--- src/rtl/d_cache_write_port_if.sv ---
// Shared types and the store-queue -> d-cache write request interface.
// The requester drives the "out" side; the cache responds on the "in" side.
package d_cache_pkg;
   typedef enum logic {
      READ  = 1'b0,
      WRITE = 1'b1
   } mem_action_t;

   typedef struct packed {
      logic        valid;
      logic [31:0] data;
   } cache_output_t;
endpackage

interface d_cache_input_ifc;
   import d_cache_pkg::*;

   logic        valid;
   mem_action_t mem_action;
   logic [31:0] addr;
   logic [31:0] addr_next;
   logic [31:0] data;

   modport in  (input  valid, mem_action, addr, addr_next, data);
   modport out (output valid, mem_action, addr, addr_next, data);
endinterface

--- src/rtl/d_cache_write_port.sv ---
// Write-through, no-allocate store port over a direct-mapped one-word-line array.
// Response 3 cycles after acceptance plus memory ack wait; requests are ignored while busy.
module d_cache_write_port
   import d_cache_pkg::*;
#(
   parameter int LINES = 16,
   parameter int IDX_W = $clog2(LINES)
) (
   input  logic                clk,
   input  logic                rst_n,
   d_cache_input_ifc.in        i_req,
   output cache_output_t       o_response,
   output logic                o_mem_valid,
   output logic [31:0]         o_mem_addr,
   output logic [31:0]         o_mem_data,
   input  logic                i_mem_ack,
   input  logic                i_fill_valid,
   input  logic [31:0]         i_fill_addr,
   input  logic [31:0]         i_fill_data,
   input  logic [31:0]         i_rd_addr,
   output logic                o_rd_hit,
   output logic [31:0]         o_rd_data,
   output logic                o_busy,
   output logic                o_protocol_error
);
   localparam int TAG_W = 32 - IDX_W - 2;

   typedef enum logic [1:0] {
      IDLE,
      LOOKUP,
      MEM_WRITE,
      RESPOND
   } state_t;

   state_t             state, state_nxt;
   logic               accept, read_err, lookup_hit;
   logic [31:0]        st_addr, st_data;
   logic [LINES-1:0]   line_vld;
   logic [TAG_W-1:0]   tag_q  [LINES];
   logic [31:0]        data_q [LINES];
   logic [IDX_W-1:0]   st_idx, fill_idx, rd_idx;
   logic [TAG_W-1:0]   st_tag, fill_tag, rd_tag;
   logic               unused_bits;

   assign st_idx   = st_addr[IDX_W+1:2];
   assign st_tag   = st_addr[31:IDX_W+2];
   assign fill_idx = i_fill_addr[IDX_W+1:2];
   assign fill_tag = i_fill_addr[31:IDX_W+2];
   assign rd_idx   = i_rd_addr[IDX_W+1:2];
   assign rd_tag   = i_rd_addr[31:IDX_W+2];

   assign unused_bits = ^{i_req.addr_next, i_req.addr[1:0], i_fill_addr[1:0], i_rd_addr[1:0]};

   always_comb begin
      state_nxt = state;
      accept    = 1'b0;
      read_err  = 1'b0;
      case (state)
         IDLE: begin
            if (i_req.valid) begin
               if (i_req.mem_action == WRITE) begin
                  accept    = 1'b1;
                  state_nxt = LOOKUP;
               end else begin
                  read_err  = 1'b1;
               end
            end
         end
         LOOKUP:    state_nxt = MEM_WRITE;
         MEM_WRITE: if (i_mem_ack) state_nxt = RESPOND;
         RESPOND:   state_nxt = IDLE;
         default:   state_nxt = IDLE;
      endcase
   end

   always_ff @(posedge clk) begin
      if (!rst_n) begin
         state            <= IDLE;
         st_addr          <= '0;
         st_data          <= '0;
         o_protocol_error <= 1'b0;
      end else begin
         state <= state_nxt;
         if (accept) begin
            st_addr <= {i_req.addr[31:2], 2'b00};
            st_data <= i_req.data;
         end
         if (read_err) o_protocol_error <= 1'b1;
      end
   end

   assign lookup_hit = (state == LOOKUP) && line_vld[st_idx] && (tag_q[st_idx] == st_tag);

   always_ff @(posedge clk) begin
      if (!rst_n) begin
         line_vld <= '0;
      end else if (i_fill_valid) begin
         line_vld[fill_idx] <= 1'b1;
      end
   end

   // The committed store is younger than a same-cycle fill, so its data write comes last.
   always_ff @(posedge clk) begin
      if (i_fill_valid) begin
         tag_q[fill_idx]  <= fill_tag;
         data_q[fill_idx] <= i_fill_data;
      end
      if (lookup_hit) begin
         data_q[st_idx] <= st_data;
      end
   end

   assign o_rd_hit  = line_vld[rd_idx] && (tag_q[rd_idx] == rd_tag);
   assign o_rd_data = o_rd_hit ? data_q[rd_idx] : '0;

   assign o_mem_valid       = (state == MEM_WRITE);
   assign o_mem_addr        = st_addr;
   assign o_mem_data        = st_data;
   assign o_response.valid  = (state == RESPOND);
   assign o_response.data   = (state == RESPOND) ? st_data : '0;
   assign o_busy            = (state != IDLE);
endmodule

--- src/flat_wrapper.sv ---
// flat-port wrapper written by rule: the top's interface ports become plain ports
module d_cache_write_port_flat import d_cache_pkg::*;
#(
   parameter int LINES = 16,
   parameter int IDX_W = $clog2(LINES)
)
  (clk, rst_n, o_response, o_mem_valid, o_mem_addr, o_mem_data, i_mem_ack, i_fill_valid, i_fill_addr, i_fill_data, i_rd_addr, o_rd_hit, o_rd_data, o_busy, o_protocol_error, i_req_valid, i_req_mem_action, i_req_addr, i_req_addr_next, i_req_data);
  d_cache_input_ifc i_req_i ();
  input  logic clk;
  input  logic rst_n;
  output cache_output_t o_response;
  output logic o_mem_valid;
  output logic [31:0] o_mem_addr;
  output logic [31:0] o_mem_data;
  input  logic i_mem_ack;
  input  logic i_fill_valid;
  input  logic [31:0] i_fill_addr;
  input  logic [31:0] i_fill_data;
  input  logic [31:0] i_rd_addr;
  output logic o_rd_hit;
  output logic [31:0] o_rd_data;
  output logic o_busy;
  output logic o_protocol_error;
  input wire logic [$bits(i_req_i.valid)-1:0] i_req_valid;
  input wire logic [$bits(i_req_i.mem_action)-1:0] i_req_mem_action;
  input wire logic [$bits(i_req_i.addr)-1:0] i_req_addr;
  input wire logic [$bits(i_req_i.addr_next)-1:0] i_req_addr_next;
  input wire logic [$bits(i_req_i.data)-1:0] i_req_data;
  assign i_req_i.valid = i_req_valid;
  assign i_req_i.mem_action = i_req_mem_action;
  assign i_req_i.addr = i_req_addr;
  assign i_req_i.addr_next = i_req_addr_next;
  assign i_req_i.data = i_req_data;
  d_cache_write_port #(.LINES(LINES), .IDX_W(IDX_W)) u_core (.clk(clk), .rst_n(rst_n), .i_req(i_req_i), .o_response(o_response), .o_mem_valid(o_mem_valid), .o_mem_addr(o_mem_addr), .o_mem_data(o_mem_data), .i_mem_ack(i_mem_ack), .i_fill_valid(i_fill_valid), .i_fill_addr(i_fill_addr), .i_fill_data(i_fill_data), .i_rd_addr(i_rd_addr), .o_rd_hit(o_rd_hit), .o_rd_data(o_rd_data), .o_busy(o_busy), .o_protocol_error(o_protocol_error));
endmodule
--- config.mk ---
export PLATFORM = ihp-sg13g2
export DESIGN_NAME = d_cache_write_port_flat
export DESIGN_NICKNAME = d
export VERILOG_FILES = /design/src/rtl/d_cache_write_port_if.sv /design/src/rtl/d_cache_write_port.sv /design/src/flat_wrapper.sv
export SDC_FILE = /design/constraint.sdc
export NUM_CORES = 1
export LEC_CHECK = 0
export BUFFER_PORTS_ARGS = -buffer_cell sg13g2_buf_2
export CAP_MARGIN = 20
export CORE_AREA = 18 18 543 546
export CTS_CLUSTER_DIAMETER = 50
export CTS_CLUSTER_SIZE = 7
export DETAILED_ROUTE_END_ITERATION = 8
export DIE_AREA = 0 0 561 564
export GPL_ROUTABILITY_DRIVEN = 0
export SKIP_CTS_REPAIR_TIMING = 1
export SYNTH_ARGS = -nofsm -noshare
export SYNTH_HDL_FRONTEND = slang
export SYNTH_SLANG_ARGS = --single-unit
--- constraint.sdc ---
create_clock -name clk -period 3.2 [get_ports clk]
set_input_delay 0.48 -clock clk [delete_from_list [all_inputs] [get_ports clk]]
set_output_delay 0.48 -clock clk [all_outputs]
set_load 0.05 [all_outputs]
==> metrics.md <==
| Metric | Value |
|---|---|
| Status | `finished, violations left` |
| Failing checks | `max-fanout violations, negative setup slack` |
| Wire length on Metal3 | `115 mm` |
| CTS sink cnt | `1013` |
| Min-delay src | `i_req_data[19]` |
| Gr busiest metal | `Metal2` |
| Reg clk slew, reported paths | `0.02 ns` |
| H-tree levels | `5` |
| Crit path time final | `3.66 ns` |
| Drt total wl | `248 mm` |
| Cell Chain, Critical Path | `buf_4, buf_4, mux4_1, mux4_1, xnor2_1, nand4_1, buf_4, nor4_2, buf_2, nand4_1, buf_8, buf_4, buf_4, nor2b_1, buf_8` |
| Clock tree buffer depth | `4` |
| Worst reg2reg path depth | `15` |
| CP peak stage delay | `0.45 ns` |
| CP Capture Type | `output pin` |
| Crit path max fanout | `8` |
| Clock skew | `0.0191 ns` |
| PnR worst setup slack | `-0.461 ns` |
| Placed insts | `5482` |
| Global-route usage over all layers | `9.84%` |
| Num rows | `139` |
| IO Port Bufs | `290` |
| Final Util | `46.6%` |
| Die width | `561 um` |
| Post-synthesis sequential area ratio | `47.7%` |
| Seq pwr share | `49.3%` |
| I/O Pins | `331` |
| Top cell by count, worst path | `buf_4` |
| # Max-Cap Violations | `0` |
| Hold Path Sink | `u_core.o_mem_data[19]` |
| Static leakage | `10.3 uW` |
| Die height | `564 um` |
| Critical path's slowest cell | `nand4_1` |
| Register area | `49600 um^2` |
| Worst R2R Setup Slack | `0.28 ns` |
| DR WL Metal4 | `3.37 mm` |
| Least-Margin Pin Slew | `0.846 ns` |
| Ys Warns | `1` |
| Sw Ratio | `18.7%` |
| Max Fclk | `273 MHz` |
| RSZ-0062 raised after global routing | `yes` |
| Core ar. | `276000 um^2` |
| Antenna violations before repair | `4` |
| Worst path arrival time | `3.18 ns` |
| DR vias/cell | `6.25` |
| VDD IR max | `5.63 mV` |
| Family with the most delay on the worst path | `buffers and inverters` |
| #FFs+latches synth | `1013` |
| Clock power frac | `38.1%` |
| Rel. slew slack | `66.2%` |
| Switch Pwr | `8310 uW` |
| # setup viols final | `33` |
| Tap cells | `0` |
| DRC | `0` |
| Starting density of the core | `37.8%` |
| Combinational share of power | `12.5%` |
| WP buf/inv | `8` |
| Share of cells above drive strength 1 | `16.1%` |
| Critical path data required time | `2.72 ns` |
| # fillers | `15000` |
| Latest clock arrival within the worst-skew pair | `0.44 ns` |
| Max-fanout violation count | `1` |
| Pre-antenna DRT Iters | `5` |
| Post-Synthesis Cell Area | `104000 um^2` |
| Metal2 WL | `129 mm` |
| Critical path depth in cells | `15` |
| Power Dens Cells | `346 nW/um^2` |
| Pre-CTS WS | `-0.930 ns` |
| First DRT Iteration DRCs | `1791` |
| Hold Vio Cnt, Final | `0` |
| Die area | `316000 um^2` |
| WHS | `0.220 ns` |
| Antenna viol nets, final | `0` |
| Finished Layout Cells | `5849` |
| P_int | `36100 uW` |
| Most frequent cells in the layout | `mux2_1 (1508), tiehi (1013), dfrbpq_1 (1006)` |
| Mean Syn Cell Area | `26.2 um^2` |
| Post-synthesis cell type count | `37` |
| Max-slew violation count | `0` |
| GR Util Metal3 | `16.8%` |
| Hold path depth | `3` |
| Vias post-DR | `36600` |
| Commonest non-fill, non-tap cell in the layout | `mux2_1` |
| Multi-input gate area | `47600 um^2` |
| Tcrit/Tclk final | `114%` |
| NumNets Final | `5927` |
| CP Launch Type | `input port` |
| FF-to-FF End | `u_core.data_q[4][20]` |
| WL/cell | `42.5 um` |
| Metal4 Track Usage GR | `0.132%` |
| Metal2 Use GR | `22.9%` |
| First-pass GRT wire length | `351 mm` |
| Largest net degree at the start of global routing | `17` |
| Total CTS buffers | `234` |
| Total congestion overflow | `0` |
| Dpl hpwl | `189 mm` |
| Area growth syn-to-layout | `23.3%` |
| Setup CP Type | `input port to output pin` |
| CTS tree | `done` |
| Ant. Diodes | `0` |
| Vias in the first global route | `39400` |
| Post-Synthesis Cells | `3978` |
| HP Class | `input port to register` |
| CTS root buf | `buf_16` |
cells in the mapped netlist (all sizes together):
cell | n | area (um^2)
nor2b | 42 | 381
and4 | 1 | 14.5
nand3 | 8 | 72.6
buf | 523 | 6890
inv | 29 | 165
or3 | 1 | 12.7
o21ai | 96 | 871
and2 | 34 | 308
nor2 | 29 | 210
xnor2 | 35 | 508
nand3b | 5 | 63.5
nand4 | 13 | 142
xor2 | 26 | 377
a21oi | 75 | 680
mux4 | 395 | 15100
nor3 | 11 | 99.8
dfrbpq | 1013 | 49600
a22oi | 5 | 54.2
tielo | 1 | 7.26
mux2 | 1511 | 27400
nand2b | 12 | 114
tiehi | 1 | 7.26
nor4 | 24 | 392
and3 | 1 | 12.7
nand2 | 82 | 595
or4 | 2 | 29.0
or2 | 1 | 9.07
a221oi | 2 | 29.0
worst min-delay path, cell delays in order:
cell and delay, ns:
buf_2 0.06, nand2_1 0.03, a21oi_1 0.05
per-stage QoR:
step	setup TNS (ns)	total power, uW	instance area, um^2
global route	-23.27	45700	128000
CTS	-30.06	44400	128000
finish	-12.73	44400	128000
floorplan	0	25900	111000
global placement	-27.72	27300	115000
detailed placement	-28.73	27500	115000
registers in the layout, summed over array words and instances, names as in the netlist, named ones only:
register                 flops
u_core.o_mem_addr           30
u_core.state                 2
u_core.o_mem_data           32
u_core.o_protocol_error      1
u_core.tag_q               416
u_core.line_vld             16
u_core.data_q              512
worst max path at each step:
| stage | slack [ns] | startpoint | end |
|---|---|---|---|
| floorplan | 0.30 | i_rd_addr[4] | o_rd_data[12] |
| global placement | -0.90 | i_rd_addr[4] | o_rd_data[22] |
| detailed placement | -0.93 | i_rd_addr[4] | o_rd_data[29] |
| CTS | -0.95 | i_rd_addr[4] | o_rd_data[29] |
| global route | -0.75 | u_core.tag_q[13][24] | o_rd_data[0] |
| finish | -0.46 | i_rd_addr[2] | o_rd_data[0] |
logic make-up after synthesis:
logic type      after synthesis  share of synthesized area [%]
buf+inv                     552                           6.77
xor+xnor                     61                          0.850
other cells                   2                         0.0139
simple gates                266                           2.36
compound gates              178                           1.57
flops                      1013                           47.7
mux                        1906                           40.8
final cells by class:
type | instances | share of cell area, %
Inverter | 29 | 0.130
Sequential cell | 1013 | 38.7
Clock buffer | 269 | 9.18
Tie cell | 1015 | 5.74
Multi-Input combinational cell | 2411 | 37.1
Clock inverter | 87 | 0.476
Timing Repair Buffer | 1025 | 8.74
power groups by stage:
stage               registers [uW]  logic, uW  clock network (uW)
floorplan                    21500       4440                   0
global placement             22000       5350                   0
detailed placement           22000       5440                   0
CTS                          21900       5510               17000
global route                 22100       5990               17500
finish                       21900       5580               16900
layer usage:
metal / vias to the layer above / share of wire [%]
Metal5: - / 0.052
Metal4: 10 / 1.4
Metal3: 439 / 46
Metal2: 17500 / 52
Metal1: 18600 / -
No activity file was read; power rests on OpenSTA's default activity.
